[src/rtl/usbh_crc_pkg.sv]
// Shared types and constants for the USB host CRC engine.
// Used by usbh_crc_step and usbh_crc_engine (optional feature macro: USBH_CRC_MATCH_EN).
package usbh_crc_pkg;

   // FSM states of the serial CRC engine
   typedef enum logic [1:0] {
      IDLE  = 2'd0,
      SHIFT = 2'd1,
      DONE  = 2'd2
   } crc_state_e;

   // Generator polynomials (top term implied) and good-packet residues
   localparam logic [15:0] CRC16_POLY = 16'h8005;
   localparam logic [15:0] CRC16_RES  = 16'h800D;
   localparam logic [4:0]  CRC5_POLY  = 5'h05;
   localparam logic [4:0]  CRC5_RES   = 5'h0C;

endpackage

[src/rtl/usbh_crc_step.sv]
// One-bit serial CRC update: shift left, fold in the generator when the
// feedback bit (incoming wire bit xor register MSB) is set.
module usbh_crc_step
   import usbh_crc_pkg::*;
#(
   parameter int               CRC_W = 16,
   parameter logic [CRC_W-1:0] POLY  = CRC_W'(CRC16_POLY)
) (
   input  logic [CRC_W-1:0] crc_i,
   input  logic             bit_i,
   output logic [CRC_W-1:0] crc_o
);

   logic fb;

   // Feedback and polynomial fold for a single wire bit
   always_comb begin
      fb    = bit_i ^ crc_i[CRC_W-1];
      crc_o = {crc_i[CRC_W-2:0], 1'b0} ^ (fb ? POLY : '0);
   end

endmodule

[src/rtl/usbh_crc_engine.sv]
// Bit-serial USB CRC5/CRC16 engine with a beat-level valid/ready input.
// Optional residue comparator enabled by macro USBH_CRC_MATCH_EN; without
// it match_o is tied low and everything else behaves identically.
//
// Handshake: a beat transfers on a rising clock edge where valid_i and
// ready_o are both 1; ready_o is 1 only in IDLE and does not depend on
// valid_i. The beat then occupies SHIFT for exactly its bit count.
module usbh_crc_engine
   import usbh_crc_pkg::*;
#(
   parameter int               CRC_W    = 16,
   parameter logic [CRC_W-1:0] POLY     = CRC_W'(CRC16_POLY),
   parameter logic [CRC_W-1:0] INIT     = '1,
   parameter logic [CRC_W-1:0] RESIDUAL = CRC_W'(CRC16_RES)
) (
   input  logic             clk_i,
   input  logic             rst_i,
   input  logic             start_i,
   input  logic             valid_i,
   output logic             ready_o,
   input  logic [7:0]       data_i,
   input  logic [2:0]       nbits_i,
   input  logic             last_i,
   output logic [CRC_W-1:0] crc_o,
   output logic             done_o,
   output logic             match_o,
   output crc_state_e       state_o
);

   crc_state_e       state_q;
   logic [CRC_W-1:0] crc_q;
   logic [CRC_W-1:0] crc_next;
   logic [7:0]       data_q;
   logic [2:0]       cnt_q;
   logic [2:0]       last_idx_q;
   logic             last_q;
   logic             done_q;
   logic             match_q;
   logic             match_hit;

   usbh_crc_step #(
      .CRC_W (CRC_W),
      .POLY  (POLY)
   ) u_step (
      .crc_i (crc_q),
      .bit_i (data_q[cnt_q]),
      .crc_o (crc_next)
   );

`ifdef USBH_CRC_MATCH_EN
   // Residue check on the value the register takes with the final bit
   assign match_hit = (crc_next == RESIDUAL);
`else
   logic unused_residual;
   assign unused_residual = ^RESIDUAL;
   assign match_hit       = 1'b0;
`endif

   // Control FSM, bit counter, beat latch and CRC register; start_i overrides everything
   always_ff @(posedge clk_i or posedge rst_i) begin
      if (rst_i) begin
         state_q    <= IDLE;
         crc_q      <= INIT;
         cnt_q      <= 3'd0;
         data_q     <= 8'd0;
         last_idx_q <= 3'd0;
         last_q     <= 1'b0;
         done_q     <= 1'b0;
         match_q    <= 1'b0;
      end else begin
         done_q  <= 1'b0;
         match_q <= 1'b0;
         if (start_i) begin
            crc_q   <= INIT;
            cnt_q   <= 3'd0;
            state_q <= IDLE;
         end else begin
            case (state_q)
               IDLE: begin
                  if (valid_i) begin
                     data_q     <= data_i;
                     // nbits 0 means 8 bits; the 3-bit wrap of 0-1 gives index 7
                     last_idx_q <= nbits_i - 3'd1;
                     last_q     <= last_i;
                     cnt_q      <= 3'd0;
                     state_q    <= SHIFT;
                  end
               end
               SHIFT: begin
                  crc_q <= crc_next;
                  if (cnt_q == last_idx_q) begin
                     cnt_q <= 3'd0;
                     if (last_q) begin
                        state_q <= DONE;
                        done_q  <= 1'b1;
                        match_q <= match_hit;
                     end else begin
                        state_q <= IDLE;
                     end
                  end else begin
                     cnt_q <= cnt_q + 3'd1;
                  end
               end
               DONE: begin
                  state_q <= IDLE;
               end
               default: begin
                  state_q <= IDLE;
               end
            endcase
         end
      end
   end

   assign ready_o = (state_q == IDLE);
   assign crc_o   = ~crc_q;
   assign done_o  = done_q;
   assign match_o = match_q;
   assign state_o = state_q;

endmodule

[config.mk]
export PLATFORM = ihp-sg13g2
export DESIGN_NAME = usbh_crc_engine
export DESIGN_NICKNAME = d
export VERILOG_FILES = /design/src/rtl/usbh_crc_pkg.sv /design/src/rtl/usbh_crc_step.sv /design/src/rtl/usbh_crc_engine.sv
export SDC_FILE = /design/constraint.sdc
export NUM_CORES = 1
export LEC_CHECK = 0
export BUFFER_PORTS_ARGS = -buffer_cell sg13g2_buf_4
export CAP_MARGIN = 20
export CORE_MARGIN = 22
export CORE_UTILIZATION = 48
export DETAILED_ROUTE_END_ITERATION = 10
export HOLD_SLACK_MARGIN = 0.02
export PLACE_DENSITY = 0.77
export SYNTH_ARGS = -nofsm -noshare
export SYNTH_HDL_FRONTEND = slang
export SYNTH_SLANG_ARGS = --single-unit
[constraint.sdc]
create_clock -name clk_i -period 1 [get_ports clk_i]
set_clock_uncertainty 0.05 [all_clocks]
set_input_delay 0.05 -clock clk_i [delete_from_list [all_inputs] [get_ports clk_i]]
set_output_delay 0.05 -clock clk_i [all_outputs]
set_load 0.02 [all_outputs]
# ---- After elaboration in Yosys (flattened, before gate mapping)
# Index checks and enable logic that the tools add are counted.
dict set report classes {
  add_sub_neg 2
  n_lt_le_gt_ge 1
  n_eq_ne 4
  mux 18
  n_bitwise 4
  n_reduce_logical 6
}
# operator count
set op_table {}
lappend op_table {{two-way mux 16 bit} 3}
lappend op_table {{inverter 16 bit} 1}
lappend op_table {{XOR 16 bit} 1}
lappend op_table {{two-way mux 3 bit} 3}
lappend op_table {{two-way mux 2 bit} 4}
lappend op_table {{inequality test 3 bit, second input constant} 2}
lappend op_table {{case mux 3 bit (2 select lines)} 1}
lappend op_table {{two-way mux 1 bit} 5}
lappend op_table {{less-than comparator 3 x 4 -> 1 bit, second input constant} 1}
lappend op_table {{case mux 2 bit (2 select lines)} 1}
lappend op_table {{AND reduction 2 bit} 2}
lappend op_table {{adder 3 x 1 -> 3 bit, second input constant} 1}
lappend op_table {{binary-select mux 1 bit (select 3 bit)} 1}
lappend op_table {{== test 3 bit} 1}
lappend op_table {{AND reduction 3 bit} 1}
lappend op_table {{nonzero test 3 bit} 1}
lappend op_table {{subtractor 3 x 1 -> 3 bit, second input constant} 1}
lappend op_table {{== test 2 x 1 -> 1 bit, second input constant} 1}
lappend op_table {{zero test 2 bit} 1}
lappend op_table {{nonzero test 2 bit} 1}
lappend op_table {{inverter 1 bit} 1}
lappend op_table {{XOR 1 bit} 1}
dict set report word_totals {
  regBits 34
  input_bits 16
  output_inout_bits 21
  word_cells 42
}

# ---- Depth between registers and ports, before layout
# Gate-level depths: netlist of run 1.
dict set report logic_depth {
  ltp_word 7
  depth_mapped 6
  mapped_depth_nobuf 5
}

# ---- Modules after synthesis
# A second synthesis of run 1 with hierarchy kept.
dict set report unflattened {
  hier_cells 163
  area_unflattened_um2 2944.8
}
# mod instances cells_per_inst area_each_um2 seq_area_each_um2
set modules_own_cells {}
lappend modules_own_cells {usbh_crc_engine 1 145 2794.2 1665.6}
lappend modules_own_cells {usbh_crc_step 1 18 150.6 0.0}

# ---- Least setup slack after synthesis of run 1
# No wires, ideal clock.
dict set report synth_path {
  path_kind {register to register}
  startpoint {register state_q[1] (netlist: state_o[1])}
  endpoint {register data_q[0]}
  setup_ns 0.118
  t_arrival_ns 0.968
  required_ns 0.832
  path_slack_ns -0.136
  path_stages_with_launch 6
  n_path_buf 2
  period_less_slack_ns 1.136
  path_cell_list {dfrbpq_1 > nor2_1 > nand3b_1 > buf_2 > buf_1 > mux2_1}
}
dict set report synth_between {
  elab_chain_cells 2
}
# element line
set synth_lines {}
lappend synth_lines {{start: declaration} usbh_crc_engine.sv:30} ;# crc_state_e state_q;
lappend synth_lines {{start signal: assignment} usbh_crc_engine.sv:62} ;# state_q <= IDLE;
lappend synth_lines {{start signal: assignment} usbh_crc_engine.sv:76} ;# state_q <= IDLE;
lappend synth_lines {{start signal: assignment} usbh_crc_engine.sv:86} ;# state_q <= SHIFT;
lappend synth_lines {{zero test 2 bit} n/a}
lappend synth_lines {{via ready_o} usbh_crc_engine.sv:20} ;# output logic ready_o,
lappend synth_lines {{AND reduction 3 bit (no source line)} n/a}
lappend synth_lines {{end signal: assignment} usbh_crc_engine.sv:81} ;# data_q <= data_i;
lappend synth_lines {{end: declaration} usbh_crc_engine.sv:33} ;# logic [7:0] data_q;
# The timed path passes the listed nets, and every way through them passes these cells.
# A chain may end at the register's enable or synchronous reset.

# ---- Worst setup path in the final report of run 1
dict set report layout_path {
  startpoint {register cnt_q[1]}
  endpoint {register crc_q[2]}
}
dict set report layout_between {
  elab_chain_cells 7
}
# element line
set layout_lines {}
lappend layout_lines {{start: declaration} usbh_crc_engine.sv:34} ;# logic [2:0] cnt_q;
lappend layout_lines {{start signal: assignment} usbh_crc_engine.sv:101} ;# cnt_q <= cnt_q + 3'd1;
lappend layout_lines {{binary-select mux 1 bit (select 3 bit)} usbh_crc_engine.sv:46} ;# .bit_i (data_q[cnt_q]),
lappend layout_lines {{two-way mux 1 bit (implied by the code)} usbh_crc_engine.sv:46}
lappend layout_lines {{XOR 1 bit} usbh_crc_step.sv:18} ;# fb = bit_i ^ crc_i[CRC_W-1];
lappend layout_lines {{two-way mux 16 bit} usbh_crc_step.sv:19} ;# crc_o = {crc_i[CRC_W-2:0], 1'b0} ^ (fb ? POLY : '0);
lappend layout_lines {{XOR 16 bit} usbh_crc_step.sv:19}
lappend layout_lines {{two-way mux 16 bit} usbh_crc_engine.sv:78} ;# case (state_q)
lappend layout_lines {{two-way mux 16 bit} usbh_crc_engine.sv:73} ;# if (start_i) begin
lappend layout_lines {{end signal: assignment} usbh_crc_engine.sv:90} ;# crc_q <= crc_next;
lappend layout_lines {{end: declaration} usbh_crc_engine.sv:31} ;# logic [CRC_W-1:0] crc_q;
# Every way passes these cells. The select of a mux whose other input is x is not followed.

==> results of run 1 <==
final timing paths:
check                      depth (start not counted)            end  slack (ps)  startpoint
max                                                5       crc_q[2]        -120    cnt_q[1]
min                                                3      crc_q[15]          40     start_i
max reg2reg                                        5       crc_q[2]        -120    cnt_q[1]
min reg2reg                                        1         done_o         240      last_q
max in group asynchronous                          3     state_o[0]         520       rst_i
min in group asynchronous                          3  last_idx_q[0]         220       rst_i
through the flow:
step                      cells  setup slack [ps]  power [mW]
after detailed placement    174            -86.47       2.725
final                       207            -118.5       3.486
after global routing        207            -169.7       3.611
after floorplan             128            -74.47       2.525
after CTS                   203            -102.1       3.450
after global placement      174            -42.99       2.700
area by class of cell:
cell class / instances / area share (%)
Inverter: 15 / 2.174
Tie cell: 1 / 0.1932
Clock inverter: 6 / 0.8696
Sequential cell: 34 / 44.40
Timing Repair Buffer: 69 / 24.59
Multi-Input combinational cell: 72 / 24.11
Clock buffer: 10 / 3.671
logic make-up (layout without fill, tap and decap cells):
| kind of cell | after synthesis | in the layout | share of synthesized area [%] |
|---|---|---|---|
| AO/OA/AOI/OAI | 23 | 23 | 8.691 |
| buffers and inverters | 21 | 100 | 6.163 |
| XOR/XNOR | 8 | 8 | 4.287 |
| multiplexers | 13 | 13 | 10.18 |
| other | 1 | 1 | 0.2680 |
| AND/OR/NAND/NOR | 28 | 28 | 8.910 |
| flip-flops | 34 | 34 | 61.50 |
cells in the final DEF (no fill, tap or decap), drive strengths merged:
master       count
xnor2            4
xor2             4
a21oi            1
dlygate4sd3     12
inv             21
o21ai            8
a21o             1
nand4            1
buf             67
a22oi           13
nand2b           3
nand2            8
mux2            11
mux4             2
dfrbpq          34
and3             2
nor3             2
nand3b           1
nor2             8
nor2b            3
tielo            1
cell usage after synthesis, drive strengths merged:
cell	n	area, sq um
a21o	1	12.70
a21oi	1	9.072
a22oi	13	141.0
and3	2	25.40
buf	6	85.28
dfrbpq	34	1666
inv	15	81.65
mux2	11	199.6
mux4	2	76.20
nand2	8	58.06
nand2b	3	27.22
nand3b	1	12.70
nand4	1	10.89
nor2	8	58.06
nor2b	3	30.84
nor3	2	18.14
o21ai	8	72.58
tielo	1	7.258
xnor2	4	58.06
xor2	4	58.06
worst reg2reg max path, stage delays in order (launching register included):
cell,delay (ps)
dfrbpq_2,220
mux4_1,230
mux2_1,140
xnor2_1,150
xnor2_1,130
o21ai_1,80
routing by layer:
layer / part of all wire, % / up-vias / track usage [%]
Metal5: 0 / - / 0
Metal4: 1.7 / 0 / 0
Metal3: 41 / 19 / 7.766
Metal2: 57 / 517 / 14.10
Metal1: - / 617 / -
flip-flops by register name (all words and copies together), names as in the netlist:
register    cells
done_o          1
state_o         2
data_q          8
last_idx_q      3
crc_q          16
last_q          1
cnt_q           3
timing repair:
| action | in CTS | in global routing |
|---|---|---|
| setup buffers | 1 | 4 |
| setup endpoints to repair | 15 | 23 |
| gates resized for setup | 2 | 11 |
| hold buffers | 12 | 0 |
| pin swaps | 1 | 7 |
| endpoints found under the hold margin | 12 | 0 |
report_power, final:
group	switching (mW)	internal [mW]	total [mW]
combinational	0.269	0.351	0.620
sequential	0.0865	2.09	2.18
clock	0.329	0.358	0.688
==> results.sh, run 1 <==
export IMPL_register_area_sq_um=1667
export IMPL_grt_antenna_before_repair=0
export IMPL_leakage_nw=134.5
export IMPL_max_slew_margin_rel_pct=91.13
export IMPL_wl_microns=5153
export IMPL_drc_errors=0
export IMPL_worstSetupEndpointType="register"
export IMPL_drive_gt1_share_pct=28.50
export IMPL_critPathKind="register to register"
export IMPL_wl_metal3_microns=2121
export IMPL_hold_viol_final=0
export IMPL_hpwl_microns=3847
export IMPL_nets=218
export IMPL_firstDrtPassIters=4
export IMPL_gp_congestion=0.5013
export IMPL_fin_ws_ps=-118.5
export IMPL_slew_violations=0
export IMPL_setup_viol=9
export IMPL_avgSynthCellArea_sq_um=21.16
export IMPL_crit_fanout=3
export IMPL_fill_cells=232
export IMPL_grt_pass1_vias=1181
export IMPL_final_area_sq_um=3756
export IMPL_failed_checks="negative setup slack"
export IMPL_clock_root_buffer="buf_4"
export IMPL_ant_nets=0
export IMPL_grt_overflow=0
export IMPL_whs_ps=41.90
export IMPL_die_h_microns=119.1
export IMPL_cts_max_level=3
export IMPL_crit_path_start_kind="register"
export IMPL_cpPeakStageDelay_ps=230
export IMPL_tightest_slew_ps=222.5
export IMPL_dieArea_sq_um=14190
export IMPL_status="finished with violations"
export IMPL_netlist_area_sq_um=2709
export IMPL_portBuffers=35
export IMPL_hp_class="primary input to register"
export IMPL_cpLargestDelayFamily="multiplexers"
export IMPL_nWellTaps=0
export IMPL_io_pins=37
export IMPL_path_common_cell="xnor2_1"
export IMPL_num_antenna_cells=0
export IMPL_grt_use_total_pct=5.259
export IMPL_fin_crit_sh_pct=111.9
export IMPL_critPathRequiredTime_ps=1040
export IMPL_start_util_pct=50.37
export IMPL_clk_pin_slew_ps=40
export IMPL_synth_nets=144
export IMPL_ys_seq_area_share_pct=61.50
export IMPL_tritoncts="built"
export IMPL_die_width_microns=119.1
export IMPL_min_period_ps=1119
export IMPL_dr_first_iter_drc_count=49
export IMPL_post_route_util_pct=69.84
export IMPL_drt_wirelength_per_cell_microns=24.89
export IMPL_ys_seq_elements=34
export IMPL_setup_tns_final_ps=-757.2
export IMPL_cap_violations=0
export IMPL_drv_fanout=0
export IMPL_synthCells=128
export IMPL_cp_data_arrival_time_ps=1160
export IMPL_grt_max_degree=9
export IMPL_grt_setup_unrepaired="yes"
export IMPL_path_cells="mux4_1 > mux2_1 > xnor2_1 > xnor2_1 > o21ai_1"
export IMPL_drt_metal2_wl_microns=2941
export IMPL_yosysWarningCount=1
export IMPL_peakVddDrop_v=0.007112
export IMPL_cts_sinks=34
export IMPL_cts_max_path_buffers=2
export IMPL_synth_cell_types=23
export IMPL_power_density_nw_per_um2=928.0
export IMPL_vias=1153
export IMPL_rows=19
export IMPL_place_area_sq_um=3273
export IMPL_grt_pass1_wl_microns=7855
export IMPL_avgViaCountPerCell=5.570
export IMPL_multi_input_area_sq_um=905.4
export IMPL_area_growth_pct=38.65
export IMPL_wl_metal4_microns=90
export IMPL_core_area_sq_um=5378
export IMPL_cp_num_buf_inv=0
export IMPL_critical_path_slowest_cell="mux4_1"
export IMPL_cts_buffers=9
export IMPL_fmax_mhz=894.0
export IMPL_clock_latency_ps=220
Note: power is estimated with default switching activity, not from simulation.
==> run 2: changes to the inputs <==
Settings changed: SETUP_SLACK_MARGIN from default to 0.15.
==> run 2 against run 1 <==
Effect of this change: the run still ends with negative setup slack unresolved; via count increased by 3.1%; flip-flop and latch count unchanged; hold slack got worse by 12 ps; worst setup slack worse by 43 ps; cell count up 4.3%; die area unchanged; maximum frequency down 3.7%; critical endpoint unchanged; highest routed layer unchanged.
==> results.sh, run 2 (synthesis gave the netlist of run 1 again) <==
export IMPL_tightest_slew_ps=236.5
export IMPL_largest_register="crc_q"
export IMPL_worstSetupEndpointType="register"
export IMPL_clk_pin_slew_ps=40
export IMPL_drt_metal2_wl_microns=2937
export IMPL_cap_violations=0
export IMPL_hp_class="primary input to asynchronous set/reset pin"
export IMPL_fin_ws_ps=-161.2
export IMPL_clock_latency_ps=220
export IMPL_wl_microns=5186
export IMPL_r2r_start="cnt_q[1]"
export IMPL_grt_pass1_wl_microns=8373
export IMPL_core_area_sq_um=5378
export IMPL_place_ws_ps=-105.7
export IMPL_drive_gt1_share_pct=31.94
export IMPL_cts_buffers=9
export IMPL_grt_overflow=0
export IMPL_grt_setup_unrepaired="yes"
export IMPL_fin_crit_sh_pct=116.1
export IMPL_numPlacedInstances=174
export IMPL_path_common_cell="xnor2_1"
export IMPL_ant_nets=0
export IMPL_num_antenna_cells=0
export IMPL_nets=227
export IMPL_slew_violations=0
export IMPL_wl_metal3_microns=2237
export IMPL_drc_errors=0
export IMPL_cts_sinks=34
export IMPL_firstDrtPassIters=4
export IMPL_reg2reg_depth=5
export IMPL_crit_path_start_kind="register"
export IMPL_max_slew_margin_rel_pct=90.57
export IMPL_fin_cells=216
export IMPL_die_h_microns=119.1
export IMPL_drv_fanout=0
export IMPL_peakVddDrop_v=0.01581
export IMPL_portBuffers=35
export IMPL_largest_reg_flops=16
export IMPL_largest_registers="crc_q: 16 flops, data_q: 8 flops"
export IMPL_setup_viol=9
export IMPL_grt_use_total_pct=5.573
export IMPL_grt_antenna_before_repair=0
export IMPL_nWellTaps=0
export IMPL_whs_ps=30.09
export IMPL_worstReg2RegEnd="crc_q[2]"
export IMPL_critPathKind="register to register"
export IMPL_cts_max_path_buffers=2
export IMPL_mostFrequentLayoutCells="44 x buf_4, 31 x dfrbpq_1, 21 x buf_1"
export IMPL_dieArea_sq_um=14190
export IMPL_fmax_mhz=861.2
export IMPL_path_cells="mux4_1 > mux2_1 > xnor2_1 > xnor2_1 > o21ai_1"
export IMPL_clock_root_buffer="buf_4"
export IMPL_drt_wirelength_per_cell_microns=24.01
export IMPL_power_density_nw_per_um2=914.5
export IMPL_reg2reg_slack_ps=-160
export IMPL_grt_max_degree=9
export IMPL_wl_metal4_microns=10
export IMPL_gp_congestion=0.5130
export IMPL_tritoncts="built"
export IMPL_io_pins=37
export IMPL_mostFrequentLayoutCell="buf_4"
export IMPL_grt_pass1_vias=1275
export IMPL_start_util_pct=50.37
export IMPL_totalPowerFinal_mw=3.569
export IMPL_dr_first_iter_drc_count=71
export IMPL_cp_data_arrival_time_ps=1210
export IMPL_crit_fanout=3
export IMPL_cpPeakStageDelay_ps=260
export IMPL_leakage_nw=124.0
export IMPL_critical_path_slowest_cell="mux4_1"
export IMPL_die_width_microns=119.1
export IMPL_critPathRequiredTime_ps=1040
export IMPL_avgViaCountPerCell=5.505
export IMPL_rows=19
export IMPL_status="finished with violations"
export IMPL_cts_max_level=3
export IMPL_failed_checks="negative setup slack"
export IMPL_min_period_ps=1161
export IMPL_area_growth_pct=44.07
export IMPL_hold_viol_final=0
export IMPL_hpwl_microns=3693
export IMPL_vias=1189
[run 2: final cells by class]
type | instances | area, sq um
Sequential cell | 34 | 1671
Inverter | 15 | 83.46
Multi-Input combinational cell | 72 | 905.4
Clock buffer | 10 | 137.9
Timing Repair Buffer | 78 | 1065
Clock inverter | 6 | 32.66
Tie cell | 1 | 7.258
Fill cell | 244 | 1475
[run 2: stage by stage]
step / instance area [sq um] / setup TNS (ps) / util (%)
3_5_place_dp: 3291 / -229.7 / 61.20
3_3_place_gp: 3291 / -70.18 / 61.20
4_1_cts: 3877 / -368.2 / 72.10
6_report: 3903 / -712.3 / 72.57
5_1_grt: 3903 / -1056 / 72.57
2_1_floorplan: 2801 / -140.7 / -
[run 2: how the worst max path moves through the flow]
stage | start | to | slack [ps]
after detailed placement | cnt_q[1] | crc_q[2] | -110
after global routing | cnt_q[1] | crc_q[15] | -190
after floorplan | cnt_q[1] | crc_q[2] | -70
final | cnt_q[1] | crc_q[2] | -160
after global placement | cnt_q[1] | crc_q[2] | -40
after CTS | cnt_q[1] | crc_q[2] | -110
[run 2: worst max-delay path, delay by kind of cell, from the launching register on]
| kind | cells | cell delay (ps) |
|---|---|---|
| flops | 1 | 220 |
| compound gates | 1 | 90 |
| mux | 2 | 410 |
| xor+xnor | 2 | 260 |
[run 2: power by group]
group	internal [mW]	total, mW	switching [mW]
logic	0.414	0.700	0.286
registers	2.09	2.19	0.0939
clock network	0.358	0.681	0.323
total	2.87	3.57	0.702
[run 2: routing by layer]
| metal | part of all wire, % | track usage (%) |
|---|---|---|
| Metal2 | 57 | 15.32 |
| Metal3 | 43 | 7.944 |
| Metal4 | 0.19 | 0 |
| Metal5 | 0 | 0 |
[run 2: what timing repair did]
action                                 in CTS  in global routing
endpoints found under the hold margin      11                  0
pin swaps                                  20                 10
setup buffers                              12                  3
setup endpoints to repair                  34                 35
hold buffers                               11                  0
gates resized for setup                    19                  2
==> run 3: changes to the inputs <==
--- a/config.mk
+++ b/config.mk
@@ -10,6 +10,8 @@
 export CORE_MARGIN = 22
-export CORE_UTILIZATION = 48
+export CORE_UTILIZATION = 49
+export CTS_BUF_LIST = sg13g2_buf_4 sg13g2_buf_8
+export CTS_CLUSTER_SIZE = 8
 export DETAILED_ROUTE_END_ITERATION = 10
 export HOLD_SLACK_MARGIN = 0.02
-export PLACE_DENSITY = 0.77
+export PLACE_DENSITY = 0.78
 export SETUP_SLACK_MARGIN = 0.15
==> constraint.sdc (replaced) <==
create_clock -name clk_i -period 1 [get_ports clk_i]
set_clock_uncertainty 0.05 [all_clocks]
set_input_delay 0.15 -clock clk_i [delete_from_list [all_inputs] [get_ports clk_i]]
set_output_delay 0.15 -clock clk_i [all_outputs]
set_load 0.02 [all_outputs]
==> run 3 against run 2 <==
Effect of this change: the flow still finishes with violations (negative setup slack); critical path depth increased by 3; power about the same; worst setup slack improved by 48 ps; non-clock buffer count decreased by 10; hold slack improved by 9.8 ps; highest routed layer unchanged; sequential share of layout area increased by 1.0 points; core utilization decreased by 0.80 points; critical endpoint is now state_o[0]; wire length increased by 3.9%.
==> results.sh, run 3 (synthesis gave the netlist of run 1 again) <==
export IMPL_status="finished with violations"
export IMPL_failed_checks="negative setup slack"
export IMPL_p_sw_share_pct=19.86
export IMPL_seqPwrFrac_pct=61.2
export IMPL_wl_microns=5389
export IMPL_whs_ps=39.87
export IMPL_fill_cells=224
export IMPL_mostFrequentLayoutCell="buf_4"
export IMPL_reg2reg_depth=8
export IMPL_start_util_pct=51.03
export IMPL_cp_num_buf_inv=4
export IMPL_rows=19
export IMPL_cts_max_path_buffers=2
export IMPL_num_antenna_cells=0
export IMPL_grt_pass1_wl_microns=8200
export IMPL_nWellTaps=0
export IMPL_cpLargestDelayFamily="buffers and inverters"
export IMPL_nets=217
export IMPL_final_area_sq_um=3810
export IMPL_die_width_microns=118.4
export IMPL_fin_cells=205
export IMPL_post_route_util_pct=71.77
export IMPL_setup_viol=8
export IMPL_mostFrequentLayoutCells="44 x buf_4, 31 x dfrbpq_1, 20 x inv_1"
export IMPL_path_cells="buf_2 > buf_8 > xor2_1 > nor3_2 > buf_2 > nand2b_2 > buf_1 > nand2_2"
export IMPL_critPathRequiredTime_ps=1050
export IMPL_peakVddDrop_v=0.006038
export IMPL_avgViaCountPerCell=5.566
export IMPL_drive_gt1_share_pct=37.56
export IMPL_cts_sinks=34
export IMPL_crit_path_start_kind="register"
export IMPL_fin_crit_sh_pct=111.3
export IMPL_power_density_nw_per_um2=937.2
export IMPL_min_period_ps=1113
export IMPL_tritoncts="built"
export IMPL_totalPowerFinal_mw=3.571
export IMPL_portBuffers=35
export IMPL_grt_antenna_before_repair=0
export IMPL_whs_path_depth=2
export IMPL_pwr_share_comb_pct=19.9
export IMPL_grt_use_total_pct=5.584
export IMPL_firstDrtPassIters=4
export IMPL_max_slew_margin_rel_pct=90.98
export IMPL_dieArea_sq_um=14010
export IMPL_grt_overflow=0
export IMPL_core_area_sq_um=5309
export IMPL_ant_nets=0
export IMPL_hpwl_microns=3951
export IMPL_cts_max_level=3
export IMPL_clock_latency_ps=220
export IMPL_gp_congestion=0.5492
export IMPL_largest_register="crc_q"
export IMPL_die_h_microns=118.4
export IMPL_crit_cells=8
export IMPL_grt_setup_unrepaired="yes"
export IMPL_clkPwrFrac_pct=18.9
export IMPL_area_growth_pct=40.66
export IMPL_switching_power_mw=0.7091
export IMPL_clock_root_buffer="buf_4"
export IMPL_hold_viol_final=0
export IMPL_cap_violations=0
export IMPL_grt_pass1_vias=1207
export IMPL_dr_first_iter_drc_count=45
export IMPL_tightest_slew_ps=226.3
export IMPL_intPower_mw=2.862
export IMPL_cpPeakStageDelay_ps=200
export IMPL_setup_tns_final_ps=-700.3
export IMPL_largest_reg_flops=16
export IMPL_vias=1141
export IMPL_cp_data_arrival_time_ps=1170
export IMPL_io_pins=37
export IMPL_path_common_cell="buf_2"
export IMPL_leakage_nw=129.3
export IMPL_place_area_sq_um=3306
export IMPL_drt_wirelength_per_cell_microns=26.29
export IMPL_clk_pin_slew_ps=40
export IMPL_drc_errors=0
export IMPL_grt_max_degree=9
export IMPL_place_ws_ps=-76.42
export IMPL_cts_buffers=9
export IMPL_fmax_mhz=898.5
export IMPL_hp_class="primary input to register"
export IMPL_numPlacedInstances=173
export IMPL_crit_fanout=5
export IMPL_worstSetupEndpointType="register"
export IMPL_largest_registers="crc_q: 16 flops, data_q: 8 flops"
export IMPL_slew_violations=0
export IMPL_drv_fanout=0
export IMPL_critical_path_slowest_cell="dfrbpq_2"
export IMPL_critPathKind="register to register"
export IMPL_fin_ws_ps=-112.9
[run 3: cell types whose count changed in the layout (fill, tap and decap cells not counted), sizes merged]
| cell | change |
|---|---|
| dlygate4sd3 | -11 |
[run 3: worst paths after layout]
| kind | startpoint | to | slack [ps] |
|---|---|---|---|
| worst max-delay path | cnt_q[1] | state_o[0] | -110 |
| worst min-delay path | nbits_i[0] | last_idx_q[0] | 40 |
| worst max register to register | cnt_q[1] | state_o[0] | -110 |
| worst min register to register | last_idx_q[0] | last_idx_q[0] | 240 |
| max in group asynchronous | rst_i | crc_q[2] | 480 |
| min in group asynchronous | rst_i | cnt_q[1] | 120 |
[run 3: timing repair]
item	4_1_cts	5_1_grt
pin swaps	16	7
gates resized for setup	16	13
setup buffers	12	5
hold buffers	0	0
setup endpoints to repair	28	37
[run 3: per-layer routing]
metal   vias up  routed length, microns  global-route usage, %
Metal4        0                      61                 0.3087
Metal1      616                       -                      -
Metal5        -                       0                      0
Metal3       10                    2158                  7.821
Metal2      515                    3169                  15.20
[run 3: layout make-up]
| class | count | area [sq um] | share of cell area, % |
|---|---|---|---|
| sequential | 34 | 1671 | 43.86 |
| timing repair buffer | 68 | 967.1 | 25.38 |
| multi-input combinational | 72 | 918.1 | 24.10 |
| clock buffer | 9 | 130.6 | 3.429 |
| inverter | 15 | 83.46 | 2.190 |
| clock inverter | 6 | 32.66 | 0.8571 |
| tie | 1 | 7.258 | 0.1905 |
[run 3: power by group through the flow]
stage	sequential (mW)	clock, mW	combinational (mW)
after CTS	2.19	0.690	0.637
after global placement	2.20	0	0.513
after detailed placement	2.21	0	0.533
after global routing	2.20	0.740	0.761
final	2.19	0.675	0.709
after floorplan	2.21	0	0.359
